The PDK used here is ASAP7 with modified .lib files: the timing, capacitance and power values were changed, while the .lef, .gds and wire RC files are unchanged. All results below are for the modified .lib, and differ from what the original PDK gives.

[config.mk]
export PLATFORM = asap7
export DESIGN_NAME = weave_row_tx
export DESIGN_NICKNAME = d
export VERILOG_FILES = /design/src/rtl/weave_pkg.sv /design/src/rtl/weave_bit_timer.sv /design/src/rtl/weave_row_tx.sv
export SDC_FILE = /design/constraint.sdc
export NUM_CORES = 1
export LEC_CHECK = 0
export BUFFER_PORTS_ARGS = -buffer_cell BUFx4_ASAP7_75t_R
export CAP_MARGIN = 30
export CORE_AREA = 1.2 1.2 9.4 9.6
export CORNER = WC
export CTS_BUF_LIST = BUFx4_ASAP7_75t_R BUFx8_ASAP7_75t_R BUFx16f_ASAP7_75t_R
export CTS_CLUSTER_DIAMETER = 5
export DETAILED_ROUTE_END_ITERATION = 16
export DIE_AREA = 0 0 10.6 10.8
export GPL_ROUTABILITY_DRIVEN = 0
export GPL_TIMING_DRIVEN = 0
export HOLD_SLACK_MARGIN = 2.0
export PLACE_DENSITY_LB_ADDON = 0.1
export SYNTH_ARGS = -nofsm -noshare
export SYNTH_HDL_FRONTEND = slang
export SYNTH_SLANG_ARGS = --single-unit
export TNS_END_PERCENT = 30
export WC_NLDM_LIB_FILES = /design/modified/asap7sc7p5t_AO_RVT_SS_nldm_211120.lib /design/modified/asap7sc7p5t_INVBUF_RVT_SS_nldm_220122.lib /design/modified/asap7sc7p5t_OA_RVT_SS_nldm_211120.lib /design/modified/asap7sc7p5t_SIMPLE_RVT_SS_nldm_211120.lib /design/modified/asap7sc7p5t_SEQ_RVT_SS_nldm_220123.lib
[constraint.sdc]
# times in ps, capacitances in fF
create_clock -name clk -period 380 [get_ports clk]
set_input_delay 57 -clock clk [delete_from_list [all_inputs] [get_ports clk]]
set_output_delay 57 -clock clk [all_outputs]
set_load 2 [all_outputs]
[src/rtl/weave_pkg.sv]
// Shared types and defaults for the weave-draft pin link transmitter.
package weave_pkg;

  typedef enum logic [1:0] {
    IDLE  = 2'd0,
    SHIFT = 2'd1,
    GAP   = 2'd2,
    PAR   = 2'd3
  } state_t;

  localparam int ROW_W_DEF = 8;
  localparam int ROWS_DEF  = 8;

  // A single-row frame still needs a one-bit index port.
  function automatic int idx_width(input int rows);
    return (rows > 1) ? $clog2(rows) : 1;
  endfunction

endpackage

[src/rtl/weave_bit_timer.sv]
// Bit-period timer for the weave link: counts 2*CLK_DIV cycles per bit and
// marks the end of the low half (half_tick) and of the whole period (bit_tick).
module weave_bit_timer #(
  parameter int CLK_DIV = 4
) (
  input  logic clk,
  input  logic rst,
  input  logic clear,
  input  logic run,
  output logic half_tick,
  output logic bit_tick,
  output logic phase
);

  localparam int CNT_W = $clog2(2 * CLK_DIV);

  logic [CNT_W-1:0] cnt;

  assign half_tick = run && (cnt == CNT_W'(CLK_DIV - 1));
  assign bit_tick  = run && (cnt == CNT_W'(2 * CLK_DIV - 1));

  // NOTE: clocked state is updated with non-blocking assignments so every
  // flop samples the pre-edge values of its neighbours.
  always_ff @(posedge clk or posedge rst) begin
    if (rst) begin
      cnt   <= '0;
      phase <= 1'b0;
    end else if (clear) begin
      cnt   <= '0;
      phase <= 1'b0;
    end else if (run) begin
      if (bit_tick) begin
        cnt   <= '0;
        phase <= 1'b0;
      end else begin
        cnt <= cnt + CNT_W'(1);
        if (half_tick) phase <= 1'b1;
      end
    end
  end

endmodule

[src/rtl/weave_row_tx.sv]
// Weave-draft row transmitter: serializes one ROW_W-bit row MSB-first onto
// ser_clk/ser_dat/ser_frame. Optional macro WEAVE_PARITY_EN appends an even-parity bit.
module weave_row_tx
  import weave_pkg::*;
#(
  parameter int ROW_W   = ROW_W_DEF,
  parameter int ROWS    = ROWS_DEF,
  parameter int CLK_DIV = 4
) (
  input  logic                         clk,
  input  logic                         rst,
  input  logic                         in_valid,
  input  logic [ROW_W-1:0]             in_data,
  output logic                         in_ready,
  input  logic                         frame_sync,
  output logic                         ser_clk,
  output logic                         ser_dat,
  output logic                         ser_frame,
  output logic [idx_width(ROWS)-1:0]   row_idx,
  output logic                         busy
);

  localparam int IDX_W = idx_width(ROWS);
  localparam int BIT_W = $clog2(ROW_W);

  state_t            state;
  state_t            state_next;
  logic [ROW_W-2:0]  shreg;
  logic [BIT_W-1:0]  bit_cnt;
  logic              sync_pend;
  logic              sync_pend_next;
  logic [IDX_W-1:0]  row_idx_next;
  logic              ser_dat_next;
  logic              ser_clk_next;
  logic              sending_next;
  logic              accept;
  logic              last_bit;
  logic              gap_done;
  logic              tail_bit;
  logic              half_tick;
  logic              bit_tick;
  logic              phase;

  assign accept   = (state == IDLE) && in_valid && in_ready;
  assign last_bit = (bit_cnt == BIT_W'(ROW_W - 1));
  assign gap_done = (state == GAP) && bit_tick;

  weave_bit_timer #(
    .CLK_DIV (CLK_DIV)
  ) u_timer (
    .clk       (clk),
    .rst       (rst),
    .clear     (accept),
    .run       (state != IDLE),
    .half_tick (half_tick),
    .bit_tick  (bit_tick),
    .phase     (phase)
  );

`ifdef WEAVE_PARITY_EN
  logic parity;

  always_ff @(posedge clk or posedge rst) begin
    if (rst)         parity <= 1'b0;
    else if (accept) parity <= ^in_data;
  end

  assign tail_bit = parity;
`else
  assign tail_bit = 1'b0;
`endif

  always_ff @(posedge clk or posedge rst) begin
    if (rst) state <= IDLE;
    else     state <= state_next;
  end

  // NOTE: every signal written here gets a default first, otherwise
  // paths that skip an assignment would infer a latch.
  always_comb begin
    state_next = state;
    case (state)
      IDLE:  if (accept) state_next = SHIFT;
      SHIFT: if (bit_tick && last_bit) begin
`ifdef WEAVE_PARITY_EN
        state_next = PAR;
`else
        state_next = GAP;
`endif
      end
      PAR:   if (bit_tick) state_next = GAP;
      GAP:   if (bit_tick) state_next = IDLE;
      default: state_next = IDLE;
    endcase
  end

  always_comb begin
    row_idx_next   = row_idx;
    sync_pend_next = sync_pend;
    ser_dat_next   = ser_dat;

    // A sync seen mid-row is deferred so the current row is never truncated.
    if (state == IDLE) begin
      if (frame_sync) row_idx_next = '0;
    end else if (gap_done) begin
      sync_pend_next = 1'b0;
      if (sync_pend || frame_sync || (row_idx == IDX_W'(ROWS - 1)))
        row_idx_next = '0;
      else
        row_idx_next = row_idx + IDX_W'(1);
    end else if (frame_sync) begin
      sync_pend_next = 1'b1;
    end

    if (accept) begin
      ser_dat_next = in_data[ROW_W-1];
    end else if (bit_tick) begin
      if (state == SHIFT) ser_dat_next = last_bit ? tail_bit : shreg[ROW_W-2];
      else                ser_dat_next = 1'b0;
    end
  end

  // ser_clk is the timer phase, held low outside data/parity periods.
  assign ser_clk_next = ((state == SHIFT) || (state == PAR)) &&
                        (half_tick || (phase && !bit_tick));
  assign sending_next = (state_next == SHIFT) || (state_next == PAR);

  always_ff @(posedge clk or posedge rst) begin
    if (rst) begin
      in_ready  <= 1'b0;
      busy      <= 1'b0;
      ser_clk   <= 1'b0;
      ser_dat   <= 1'b0;
      ser_frame <= 1'b0;
      row_idx   <= '0;
      sync_pend <= 1'b0;
      shreg     <= '0;
      bit_cnt   <= '0;
    end else begin
      in_ready  <= (state_next == IDLE);
      busy      <= (state_next != IDLE);
      ser_clk   <= ser_clk_next;
      ser_dat   <= ser_dat_next;
      ser_frame <= sending_next && (row_idx_next == '0);
      row_idx   <= row_idx_next;
      sync_pend <= sync_pend_next;
      if (accept) begin
        shreg   <= in_data[ROW_W-2:0];
        bit_cnt <= '0;
      end else if ((state == SHIFT) && bit_tick) begin
        shreg   <= shreg << 1;
        bit_cnt <= bit_cnt + BIT_W'(1);
      end
    end
  end

endmodule
[asap7_excerpts/config.mk]
# Excerpt of asap7/config.mk
# The design's config.mk overrides what is set with ?=.
export DONT_USE_CELLS          = *x1p*_ASAP7* *xp*_ASAP7*
export DONT_USE_CELLS          += SDF* ICG*
export IO_PLACER_H             ?= M4
export IO_PLACER_V             ?= M5
export PLACE_DENSITY ?= 0.60
export MIN_ROUTING_LAYER       ?= M2
export MIN_CLK_ROUTING_LAYER   ?= M4
export MAX_ROUTING_LAYER       ?= M7
[asap7_excerpts/tech.lef]
# Excerpt of asap7/lef/asap7_tech_1x_201209.lef
LAYER M1
  TYPE ROUTING ;
  DIRECTION VERTICAL ;
  PITCH 0.036 ;
  WIDTH 0.018 ;
END M1
LAYER M2
  TYPE ROUTING ;
  DIRECTION HORIZONTAL ;
  WIDTH 0.018 ;
  PITCH 0.045 0.036 ;
END M2
LAYER M3
  TYPE ROUTING ;
  DIRECTION VERTICAL ;
  PITCH 0.036 ;
  WIDTH 0.018 ;
END M3
LAYER M4
  TYPE ROUTING ;
  DIRECTION HORIZONTAL ;
  PITCH 0.048 ;
  WIDTH 0.024 ;
END M4
LAYER M5
  TYPE ROUTING ;
  DIRECTION VERTICAL ;
  PITCH 0.048 ;
  WIDTH 0.024 ;
END M5
LAYER M6
  TYPE ROUTING ;
  DIRECTION HORIZONTAL ;
  PITCH 0.064 ;
  WIDTH 0.032 ;
END M6
LAYER M7
  TYPE ROUTING ;
  DIRECTION VERTICAL ;
  PITCH 0.064 ;
  WIDTH 0.032 ;
  TYPE ROUTING ;
  DIRECTION VERTICAL ;
END M7
# Excerpt of asap7/lef/asap7sc7p5t_28_R_1x_220121a.lef
SITE asap7sc7p5t
  CLASS CORE ;
  SIZE 0.054 BY 0.270 ;
END asap7sc7p5t
[asap7_excerpts/setRC.tcl]
# Excerpt of asap7/setRC.tcl
# kohm/um and fF/um, for estimates until the routed wires are extracted.
set_layer_rc -layer M2 -resistance 4.62311E-02 -capacitance 1.84542E-01
set_layer_rc -layer M3 -resistance 3.63251E-02 -capacitance 1.53955E-01
set_layer_rc -layer M4 -resistance 2.03083E-02 -capacitance 1.89434E-01
set_layer_rc -layer M5 -resistance 1.93005E-02 -capacitance 1.71593E-01
set_layer_rc -layer M6 -resistance 1.18619E-02 -capacitance 1.76146E-01
set_layer_rc -layer M7 -resistance 1.25311E-02 -capacitance 1.47030E-01
set_wire_rc -signal -resistance 3.23151E-02 -capacitance 1.73323E-01
set_wire_rc -clock -resistance 5.13971E-02 -capacitance 1.44549E-01
[asap7_excerpts/modified/cells.lib]
/* Modified .lib (not the original ASAP7 values) */
/* Excerpt of the modified library that the flow read. Cells: for some kinds of gate, the type with
   the most instances after synthesis. It also covers part of the worst setup path after synthesis.
   Delay tables are given for some arcs of that path, cut to the rows and columns near its slews and
   loads. Where several tables fit an arc's edges, the slowest sets its delay; tables that set no
   delay on this path are left out. The other tables are samples, cut to their first index points.
   All files have the units and conditions of the first. Other cells, attributes and tables are
   omitted. */
/* /design/modified/asap7sc7p5t_AO_RVT_SS_nldm_211120.lib (modified) */
library (asap7sc7p5t_AO_RVT_SS_nldm_211120) {
  delay_model : table_lookup;
  capacitive_load_unit (1,ff);
  leakage_power_unit : "1pW";
  time_unit : "1ps";
  voltage_unit : "1V";
  nom_voltage : 0.63;
  lu_table_template (delay_template_7x7_x1) {
    variable_1 : input_net_transition;
    variable_2 : total_output_net_capacitance;
  }
  power_lut_template (power_template_7x7_x1) {
    variable_1 : input_transition_time;
    variable_2 : total_output_net_capacitance;
  }
  cell (AO21x1_ASAP7_75t_R) {
    area : 0.08748;
    leakage_power () {
      value : 2297.62;
    }
    pin (Y) {
      direction : output;
      function : "(A1 * A2) + (B)";
      timing () {
        related_pin : "A1";
        timing_sense : positive_unate;
        timing_type : combinational;
        cell_rise (delay_template_7x7_x1) {
          index_1 ("5, 10");
          index_2 ("0.72, 1.44, 2.88");
          values ( \
            "20.3602, 24.6927, 32.6749", \
            "21.4021, 25.7372, 33.7183" \
          );
        }
      }
      internal_power () {
        related_pin : "B";
        when : "(!A1 * !A2)";
        rise_power (power_template_7x7_x1) {
          index_1 ("5, 10, 20");
          index_2 ("0.72, 1.44, 2.88");
          values ( \
            "0.104861, 0.108301, 0.110929", \
            "0.101823, 0.105396, 0.108273", \
            "0.0962384, 0.0993999, 0.10298" \
          );
        }
      }
    }
    pin (A1) {
      direction : input;
      capacitance : 0.514506;
      rise_capacitance : 0.514506;
      fall_capacitance : 0.50706;
    }
    pin (A2) {
      direction : input;
      capacitance : 0.528252;
      rise_capacitance : 0.528014;
      fall_capacitance : 0.528252;
    }
    pin (B) {
      direction : input;
      capacitance : 0.529141;
      rise_capacitance : 0.525341;
      fall_capacitance : 0.529141;
    }
  }
}
/* /design/modified/asap7sc7p5t_INVBUF_RVT_SS_nldm_220122.lib (modified) */
library (asap7sc7p5t_INVBUF_RVT_SS_nldm_211120) {
  lu_table_template (delay_template_7x7_x1) {
    variable_1 : input_net_transition;
    variable_2 : total_output_net_capacitance;
  }
  power_lut_template (power_template_7x7_x1) {
    variable_1 : input_transition_time;
    variable_2 : total_output_net_capacitance;
  }
  cell (BUFx2_ASAP7_75t_R) {
    area : 0.0729;
    leakage_power () {
      value : 3771.8;
    }
    pin (Y) {
      direction : output;
      function : "A";
    }
    pin (A) {
      direction : input;
      capacitance : 0.359615;
      rise_capacitance : 0.359615;
      fall_capacitance : 0.359526;
    }
  }
  cell (BUFx3_ASAP7_75t_R) {
    area : 0.08748;
    pin (Y) {
      direction : output;
      function : "A";
      timing () {
        related_pin : "A";
        timing_sense : positive_unate;
        timing_type : combinational;
        cell_fall (delay_template_7x7_x1) {
          index_1 ("5, 10, 20");
          index_2 ("5.76, 11.52, 23.04");
          values ( \
            "25.3887, 32.8661, 47.0714", \
            "26.5941, 34.0884, 48.2934", \
            "29.3478, 36.8483, 51.0644" \
          );
        }
      }
    }
    pin (A) {
      direction : input;
      capacitance : 0.417272;
      rise_capacitance : 0.417236;
      fall_capacitance : 0.417272;
    }
  }
  cell (BUFx6f_ASAP7_75t_R) {
    area : 0.1458;
    pin (Y) {
      direction : output;
      function : "A";
      timing () {
        related_pin : "A";
        timing_sense : positive_unate;
        timing_type : combinational;
        cell_fall (delay_template_7x7_x1) {
          index_1 ("10, 20, 40");
          index_2 ("2.88, 5.76");
          values ( \
            "18.9938, 21.4823", \
            "21.6061, 24.1444", \
            "26.7666, 29.3222" \
          );
        }
      }
    }
    pin (A) {
      direction : input;
      capacitance : 0.79466;
      rise_capacitance : 0.79466;
      fall_capacitance : 0.793794;
    }
  }
  cell (INVx1_ASAP7_75t_R) {
    area : 0.04374;
    leakage_power () {
      value : 763.731;
    }
    pin (Y) {
      direction : output;
      function : "!A";
      timing () {
        related_pin : "A";
        timing_sense : negative_unate;
        timing_type : combinational;
        cell_rise (delay_template_7x7_x1) {
          index_1 ("5, 10, 20");
          index_2 ("0.72, 1.44, 2.88");
          values ( \
            "7.84946, 11.5524, 18.8642", \
            "9.24735, 12.9758, 20.296", \
            "12.0159, 15.8228, 23.1593" \
          );
        }
      }
      internal_power () {
        related_pin : "A";
        rise_power (power_template_7x7_x1) {
          index_1 ("5, 10");
          index_2 ("0.72, 1.44, 2.88");
          values ( \
            "0.154364, 0.156747, 0.158441", \
            "0.149952, 0.153348, 0.155345" \
          );
        }
      }
    }
    pin (A) {
      direction : input;
      capacitance : 0.439862;
      rise_capacitance : 0.439862;
      fall_capacitance : 0.439365;
    }
  }
}
/* /design/modified/asap7sc7p5t_OA_RVT_SS_nldm_211120.lib (modified) */
library (asap7sc7p5t_OA_RVT_SS_nldm_211120) {
  lu_table_template (delay_template_7x7_x1) {
    variable_1 : input_net_transition;
    variable_2 : total_output_net_capacitance;
  }
  cell (OA211x2_ASAP7_75t_R) {
    area : 0.11664;
    leakage_power () {
      value : 2199.83;
    }
    pin (Y) {
      direction : output;
      function : "(A1 * B * C) + (A2 * B * C)";
      timing () {
        related_pin : "A1";
        timing_sense : positive_unate;
        timing_type : combinational;
        cell_rise (delay_template_7x7_x1) {
          index_1 ("5, 10");
          index_2 ("1.44, 2.88, 5.76");
          values ( \
            "34.4288, 40.3661, 50.3047", \
            "35.6915, 41.6142, 51.5648" \
          );
        }
      }
    }
    pin (A1) {
      direction : input;
      capacitance : 0.470619;
      rise_capacitance : 0.468056;
      fall_capacitance : 0.470619;
    }
    pin (A2) {
      direction : input;
      capacitance : 0.500659;
      rise_capacitance : 0.500659;
      fall_capacitance : 0.500191;
    }
    pin (B) {
      direction : input;
      capacitance : 0.37954;
      rise_capacitance : 0.37954;
      fall_capacitance : 0.374332;
    }
    pin (C) {
      direction : input;
      capacitance : 0.390162;
      rise_capacitance : 0.390162;
      fall_capacitance : 0.383;
    }
  }
}
/* /design/modified/asap7sc7p5t_SIMPLE_RVT_SS_nldm_211120.lib (modified) */
library (asap7sc7p5t_SIMPLE_RVT_SS_nldm_211120) {
  lu_table_template (delay_template_7x7_x1) {
    variable_1 : input_net_transition;
    variable_2 : total_output_net_capacitance;
  }
  cell (AND2x4_ASAP7_75t_R) {
    area : 0.1458;
    pin (Y) {
      direction : output;
      function : "(A * B)";
      timing () {
        related_pin : "B";
        timing_sense : positive_unate;
        timing_type : combinational;
        cell_rise (delay_template_7x7_x1) {
          index_1 ("10, 20");
          index_2 ("2.88, 5.76");
          values ( \
            "19.0086, 22.7752", \
            "21.2442, 24.9986" \
          );
        }
      }
    }
    pin (A) {
      direction : input;
      capacitance : 0.695553;
      rise_capacitance : 0.695553;
      fall_capacitance : 0.681284;
    }
    pin (B) {
      direction : input;
      capacitance : 0.667857;
      rise_capacitance : 0.667464;
      fall_capacitance : 0.667857;
    }
  }
  cell (AND3x1_ASAP7_75t_R) {
    area : 0.08748;
    leakage_power () {
      value : 2020.45;
    }
    pin (Y) {
      direction : output;
      function : "(A * B * C)";
    }
    pin (A) {
      direction : input;
      capacitance : 0.400528;
      rise_capacitance : 0.399344;
      fall_capacitance : 0.400528;
    }
    pin (B) {
      direction : input;
      capacitance : 0.373127;
      rise_capacitance : 0.373127;
      fall_capacitance : 0.366448;
    }
    pin (C) {
      direction : input;
      capacitance : 0.37255;
      rise_capacitance : 0.37255;
      fall_capacitance : 0.364581;
    }
  }
  cell (NAND2x1_ASAP7_75t_R) {
    area : 0.08748;
    leakage_power () {
      value : 2111.19;
    }
    pin (Y) {
      direction : output;
      function : "(!A) + (!B)";
      timing () {
        related_pin : "A";
        timing_sense : negative_unate;
        timing_type : combinational;
        cell_rise (delay_template_7x7_x1) {
          index_1 ("5, 10, 20");
          index_2 ("0.72, 1.44");
          values ( \
            "16.3039, 21.4736", \
            "18.0948, 23.3089", \
            "21.948, 27.1305" \
          );
        }
      }
    }
    pin (A) {
      direction : input;
      capacitance : 0.869405;
      rise_capacitance : 0.869405;
      fall_capacitance : 0.838875;
    }
    pin (B) {
      direction : input;
      capacitance : 0.868977;
      rise_capacitance : 0.868891;
      fall_capacitance : 0.868977;
    }
  }
  cell (NOR2x1_ASAP7_75t_R) {
    area : 0.08748;
    leakage_power () {
      value : 1934.12;
    }
    pin (Y) {
      direction : output;
      function : "(!A * !B)";
      timing () {
        related_pin : "A";
        timing_sense : negative_unate;
        timing_type : combinational;
        cell_rise (delay_template_7x7_x1) {
          index_1 ("5, 10");
          index_2 ("0.72, 1.44, 2.88");
          values ( \
            "16.1759, 21.57, 32.2405", \
            "18.0691, 23.5032, 34.2176" \
          );
        }
      }
    }
    pin (A) {
      direction : input;
      capacitance : 0.752164;
      rise_capacitance : 0.730474;
      fall_capacitance : 0.752164;
    }
    pin (B) {
      direction : input;
      capacitance : 0.764523;
      rise_capacitance : 0.764523;
      fall_capacitance : 0.763145;
    }
  }
  cell (OR3x1_ASAP7_75t_R) {
    area : 0.08748;
    leakage_power () {
      value : 1718.49;
    }
    pin (Y) {
      direction : output;
      function : "(A) + (B) + (C)";
      timing () {
        related_pin : "C";
        timing_sense : positive_unate;
        timing_type : combinational;
        cell_fall (delay_template_7x7_x1) {
          index_1 ("10, 20, 40, 80");
          index_2 ("0.72, 1.44");
          values ( \
            "40.2977, 45.3296", \
            "42.1237, 47.1478", \
            "45.465, 50.4831", \
            "50.8341, 56.0484" \
          );
        }
      }
    }
    pin (A) {
      direction : input;
      capacitance : 0.422868;
      rise_capacitance : 0.422868;
      fall_capacitance : 0.422298;
    }
    pin (B) {
      direction : input;
      capacitance : 0.393395;
      rise_capacitance : 0.388318;
      fall_capacitance : 0.393395;
    }
    pin (C) {
      direction : input;
      capacitance : 0.393796;
      rise_capacitance : 0.386917;
      fall_capacitance : 0.393796;
    }
  }
  cell (TIEHIx1_ASAP7_75t_R) {
    area : 0.04374;
    leakage_power () {
      value : 1.99748;
    }
    pin (H) {
      direction : output;
      function : "1";
    }
  }
  cell (XOR2x2_ASAP7_75t_R) {
    area : 0.16038;
    leakage_power () {
      value : 6253.91;
    }
    pin (Y) {
      direction : output;
      function : "(A * !B) + (!A * B)";
      timing () {
        related_pin : "B";
        timing_sense : negative_unate;
        timing_type : combinational;
        when : "A";
        cell_rise (delay_template_7x7_x1) {
          index_1 ("20, 40");
          index_2 ("1.44, 2.88, 5.76");
          values ( \
            "39.9688, 44.4561, 52.1809", \
            "44.95, 49.4249, 57.1626" \
          );
        }
      }
    }
    pin (A) {
      direction : input;
      capacitance : 0.79642;
      rise_capacitance : 0.736497;
      fall_capacitance : 0.79642;
    }
    pin (B) {
      direction : input;
      capacitance : 0.847087;
      rise_capacitance : 0.847087;
      fall_capacitance : 0.839563;
    }
  }
}
/* /design/modified/asap7sc7p5t_SEQ_RVT_SS_nldm_220123.lib (modified) */
library (asap7sc7p5t_SEQ_RVT_SS_nldm_220123) {
  lu_table_template (delay_template_7x7) {
    variable_1 : input_net_transition;
    variable_2 : total_output_net_capacitance;
  }
  power_lut_template (passive_power_template_7x1) {
    variable_1 : input_transition_time;
  }
  cell (DFFASRHQNx1_ASAP7_75t_R) {
    area : 0.37908;
    leakage_power () {
      value : 7728.47;
    }
    pin (QN) {
      direction : output;
      function : "IQN";
      timing () {
        related_pin : "CLK";
        timing_sense : non_unate;
        timing_type : rising_edge;
        cell_fall (delay_template_7x7) {
          index_1 ("5, 10");
          index_2 ("1.44, 2.88, 5.76");
          values ( \
            "96.8743, 112.206, 134.4", \
            "98.8757, 114.21, 136.389" \
          );
        }
      }
    }
    pin (CLK) {
      direction : input;
      capacitance : 0.316807;
      rise_capacitance : 0.316807;
      fall_capacitance : 0.316379;
      internal_power () {
        when : "(!D * !RESETN * !SETN * !QN)";
        rise_power (passive_power_template_7x1) {
          index_1 ("5, 10, 20");
          values ( \
            "0.362978, 0.36029, 0.356032" \
          );
        }
      }
    }
    pin (D) {
      direction : input;
      capacitance : 0.385302;
      rise_capacitance : 0.385302;
      fall_capacitance : 0.380836;
    }
    pin (RESETN) {
      direction : input;
      capacitance : 0.513938;
      rise_capacitance : 0.513938;
      fall_capacitance : 0.511778;
    }
    pin (SETN) {
      direction : input;
      capacitance : 0.749279;
      rise_capacitance : 0.749279;
      fall_capacitance : 0.748907;
    }
    ff (IQN,IQNN) {
      clear : "!SETN";
      clocked_on : "CLK";
      next_state : "!D";
      preset : "!RESETN";
    }
  }
}
The following results are with the modified .lib, not the original.
# After elaboration in Yosys (flattened, before gate mapping)
# Index checks and enable logic that the tools add are counted.
# classes
addsub	3
muxes	26
n_bitwise	1
n_reduce_logical	28
eq_ne	9
# ops
operator	n
two-way mux 3 bit	9
two-way mux 7 bit	2
nonzero test 2 bit	6
logical AND 1 bit	10
two-way mux 1 bit	10
adder 3 x 1 -> 3 bit, second input constant	3
equality test 3 bit, second input constant	3
two-way mux 2 bit	4
case mux 2 bit (4 select lines)	1
equality test 2 bit, second input constant	3
logical OR 1 bit	5
equality test 2 x 1 -> 1 bit, second input constant	2
zero test 2 bit	2
AND reduction 2 bit	2
equality test 3 x 2 -> 1 bit, second input constant	1
zero test 3 bit	1
nonzero test 3 bit	1
zero test 1 bit	1
NOT 1 bit	1
# totals
elab_cells	79
ff_bits	25
in_bits	12
output_inout_bits	8

# Logic depth before layout (Yosys ltp)
# depth
ltp_word	8
mapped_depth	9
depth_no_buf	5

# Hierarchy
# A second synthesis with hierarchy kept.
# hier_totals
hier_cells	142
area_unflattened_um2	19.464
# modules_own_cells
mod	seq_area_each_um2	instances	cells_each	area_each_um2
weave_row_tx	7.961	1	117	15.994
weave_bit_timer	1.516	1	25	3.470

# Worst setup path before layout
# OpenSTA, ideal clock, no wires.
# synth_timing
path_kind	flip-flop to flip-flop
from	register u_timer.cnt[1]
to	register bit_cnt[2]
required_time_ps	345.4
path_buffers	3
path_stages_with_launch	9
setup_slack_ps	-21.0
period_less_slack_ps	401.0
setup_time_ps	34.6
t_arrival_ps	366.4
path_cell_list	DFFASRHQNx1 -> OR3x1 -> BUFx6f -> OR3x1 -> BUFx3 -> BUFx6f -> OR3x1 -> XOR2x2 -> AND2x4
# synth_via
elab_chain_len	4
# synth_rtl
item	line	rtl
from (decl)	weave_bit_timer.sv:17	logic [CNT_W-1:0] cnt;
from (signal assigned)	weave_bit_timer.sv:36	cnt <= cnt + CNT_W'(1);
equality test 3 bit	weave_bit_timer.sv:20	assign bit_tick = run && (cnt == CNT_W'(2 * CLK_DIV - 1));
logical AND 1 bit	weave_bit_timer.sv:20	
logical AND 1 bit	weave_row_tx.sv:150	end else if ((state == SHIFT) && bit_tick) begin
nonzero test 2 bit (no line)	-	
to (signal assigned)	weave_row_tx.sv:152	bit_cnt <= bit_cnt + BIT_W'(1);
to (decl)	weave_row_tx.sv:29	logic [BIT_W-1:0] bit_cnt;
# No other way between the ends.
# A chain may end at the register's enable or synchronous reset.

# Worst setup path after layout
# layout_timing
from	register u_timer.cnt[0]
to	register bit_cnt[2]
# The elaborated chain is that of the path after synthesis.

# Use of the excerpt's cells after synthesis
# synth_cell_usage
cell	n	total_area_um2
INVx1	26	1.137
DFFASRHQNx1	25	9.477
AO21x1	15	1.312
NAND2x1	10	0.875
OR3x1	8	0.700
OA211x2	7	0.816
BUFx2	6	0.437
AND3x1	5	0.437
NOR2x1	4	0.350
BUFx6f	3	0.437
XOR2x2	2	0.321
AND2x4	1	0.146
BUFx3	1	0.087
TIEHIx1	1	0.044
types not in the excerpt (14)	25	3.033
all cells	139	19.610

# Cell delays on the worst setup path before layout
# OpenSTA, ideal clock, no wires.
# synth_path_start
path_kind	flip-flop to flip-flop
launch_clock_arrival_ps	0.0
# synth_path_arcs
cell	pins	edges	in_slew_ps	output_load_fF	arc_delay_ps	out_arrival_ps
DFFASRHQNx1	CLK->QN	rise->fall	0.0	2.52	106.3	106.3
OR3x1	C->Y	fall->fall	60.8	0.79	48.8	155.1
BUFx6f	A->Y	fall->fall	18.8	4.22	22.5	177.6
OR3x1	C->Y	fall->fall	10.9	0.42	38.3	215.9
BUFx3	A->Y	fall->fall	14.4	6.01	28.1	244.0
BUFx6f	A->Y	fall->fall	20.4	5.51	24.0	268.1
OR3x1	C->Y	fall->fall	12.5	1.21	44.1	312.2
XOR2x2	B->Y	fall->rise	22.5	0.67	38.2	350.4
AND2x4	B->Y	rise->rise	11.1	0.39	16.0	366.4
# synth_path_end
t_arrival_ps	366.4
required_time_ps	345.4
setup_slack_ps	-21.0

The following results are with the modified .lib, not the original.
==> metrics.md <==
| Metric | Value |
|---|---|
| # fillers | 352 |
| Share of layout cells above drive strength 1 | 32.6% |
| Root Buffer | BUFx4 |
| RSZ-0062 raised after global routing | true |
| Via count | 1,357 |
| CTS H-tree lvls | 1 |
| Crit Path Category | reg -> reg |
| Mapped Area | 19.6 µm² |
| Register area share after synthesis | 48.3% |
| Yosys cell types | 28 |
| Area of the die | 114 µm² |
| CTS Buffer Depth | 2 |
| Slowest stage delay, CP | 97 ps |
| Largest net degree at the start of global routing | 26 |
| Syn_area_per_cell | 0.141 µm² |
| Critical-path cell list | BUFx6f, OR3x1, OR3x1, BUFx12, OR3x1, XOR2x2, AND2x4 |
| CTS Buf Count | 3 |
| CP top delay family | simple AND/OR/NAND/NOR gates |
| CTS sink count | 25 |
| Predominant post-synthesis flop cell | DFFASRHQNx1 |
| Compound-Gate Fraction of Synth Area | 17.9% |
| WL/cell | 1.46 µm |
| Clock transition at path regs | 26 ps |
| Final Critical Period | 378 ps |
| Nets | 206 |
| Peak supply drop | 0.00249 V |
| Max Fclk | 2640 MHz |
| CP max FO | 3 |
| I/O pins | 20 |
| Pwr dens | 11,900 nW/µm² |
| Routed vias/inst | 5.36 |
| Clock Skew | 3.23 ps |
| #FFs+latches synth | 25 |
| Most common cell after layout, fill and taps aside | INVx1 |
| Total power | 0.309 mW |
| First-pass GRT wire length | 617 µm |
| Final period utilization | 99.6% |
| Max-slew violation count | 0 |
| Diodes inserted | 0 |
| Main combinational cell family by area after synthesis | simple AND/OR/NAND/NOR gates |
| Worst setup EP type | flop |
| CP Launch Type | flop |
| Placed cells | 242 |
| Status | completed |
| Slowest CP cell | DFFASRHQNx1 |
| DP HPWL | 266 µm |
| Hold_ws | 24.9 ps |
| Core area | 66.0 µm² |
| Latest clock arrival within the worst-skew pair | 55 ps |
| Die span in x | 10.6 µm |
| CP dominant cell by count | OR3x1 |
| Post-synthesis cell count | 139 |
| Router iterations before antenna repair | 2 |
| Initial Util | 29.7% |
| Yosys warning total | 1 |
| Most frequent cells in the layout | INVx1 (26), DFFASRHQNx1 (25), TIEHIx1 (25) |
| Simple-Gate Fraction of Synth Area | 21.2% |
| Synth async-reset ratio | 100% |
| Iter 0 DRT Violations | 27 |
| Rel. slew slack | 32.9% |
| Non-filler cells, final | 253 |
| Port Buffers | 19 |
| Die Y-Extent | 10.8 µm |
| Remaining antenna violation count | 0 |
| Leak pwr | 473 nW |
| Total wire length | 370 µm |
| Worst-Margin Slew | 215 ps |
| Xor and xnor area share after synthesis | 1.64% |
| Area growth syn-to-layout | 32.2% |
| Row count | 30 |
| Hold Path Class | in -> reg |
| CP bufs+invs | 2 |
| TritonCTS clock tree | done |
| Adder-Cell Fraction of Synth Area | 0% |
| Drt drc | 0 |
| Vias in the first global route | 1,373 |
| Arr. time, crit path | 403 ps |
| WP data required | 405 ps |
| Final hold vios | 0 |
| Number of setup violations in the final report | 0 |
| GRT overflow | 0 |
| Maxcap violations | 0 |
| Gr usage total | 4.26% |
## registers in the layout, indices dropped and copies added (netlist names), 2 cells and up
register / count
shreg: 7
bit_cnt: 3
row_idx: 3
u_timer.cnt: 3
state: 2
## cell type report
| class | instances | area [µm²] | area share (%) |
|---|---|---|---|
| tie | 25 | 1.09 | 4.22 |
| inverter | 26 | 1.14 | 4.39 |
| sequential | 25 | 9.48 | 36.6 |
| timing repair buffer | 28 | 3.25 | 12.5 |
| multi-input combinational | 77 | 7.99 | 30.8 |
| buffer | 8 | 0.816 | 3.15 |
| clock buffer | 4 | 0.408 | 1.57 |
| tap | 60 | 1.75 | 6.75 |
## worst reg2reg max path: stages, from the launching register on
cell and delay [ps]:
DFFASRHQNx1 97, BUFx6f 25, OR3x1 45, OR3x1 52, BUFx12 32, OR3x1 43
XOR2x2 39, AND2x4 16
## what timing repair did
item                                    CTS  global route
setup buffers                             4             5
gates cloned                              0             0
pin swaps                                 2             4
resized for setup                         0             1
endpoints found under the setup margin    1             4
hold buffers                              0             0
## Yosys cell counts (2+ instances only)
cell type,number,area (µm²)
AND2x2,4,0.350
AND3x1,5,0.437
AO21x1,15,1.31
AOI22x1,2,0.292
BUFx2,6,0.437
BUFx6f,3,0.437
DFFASRHQNx1,25,9.48
INVx1,26,1.14
NAND2x1,10,0.875
NOR2x1,4,0.350
OA211x2,7,0.816
OA21x2,6,0.612
OAI21x1,2,0.233
OR3x1,8,0.700
OR4x1,2,0.204
XOR2x2,2,0.321
## through the flow
stage	util, %	cell area [µm²]	TNS [ps]	worst slack [ps]
3_5_place_dp	37.1	24.5	-25.8	-25.8
2_1_floorplan	-	20.8	-9.15	-9.15
4_1_cts	38.6	25.5	-15.3	-15.3
6_report	39.2	25.9	0	1.65
5_1_grt	39.2	25.9	-12.2	-6.86
3_3_place_gp	37.1	24.5	-27.8	-27.8
## report_power, final
part / switching (mW) / internal, mW / total (mW)
logic: 0.0437 / 0.0813 / 0.125
registers: 0.0108 / 0.143 / 0.154
clock network: 0.0148 / 0.0150 / 0.0298
## metal layers
layer	global-route usage, %	up-vias	routed length (µm)
M5	1.76	0	17
M4	1.35	16	19
M2	9.53	760	161
M7	0	-	0
M3	8.19	45	172
M6	0	0	0
M1	-	536	-
## worst paths after layout
kind	depth (start not counted)	slack, ps	from	to
setup / recovery	7	2	u_timer.cnt[0]$_DFFE_PP0P_	bit_cnt[2]$_DFFE_PP0P_
hold / removal	2	25	in_data[4]	shreg[4]$_DFFE_PP0P_
min in group asynchronous	2	51	rst	bit_cnt[2]$_DFFE_PP0P_
setup reg to reg	7	2	u_timer.cnt[0]$_DFFE_PP0P_	bit_cnt[2]$_DFFE_PP0P_
max in group asynchronous	2	285	rst	bit_cnt[0]$_DFFE_PP0P_
hold reg to reg	1	88	sync_pend$_DFFE_PP0P_	sync_pend$_DFFE_PP0P_
## cells by family after synthesis
family          count (synthesis)
other cells                     1
flops                          25
compound gates                 34
buf+inv                        36
xor+xnor                        2
simple gates                   41
No activity file was read; power rests on OpenSTA's default activity.
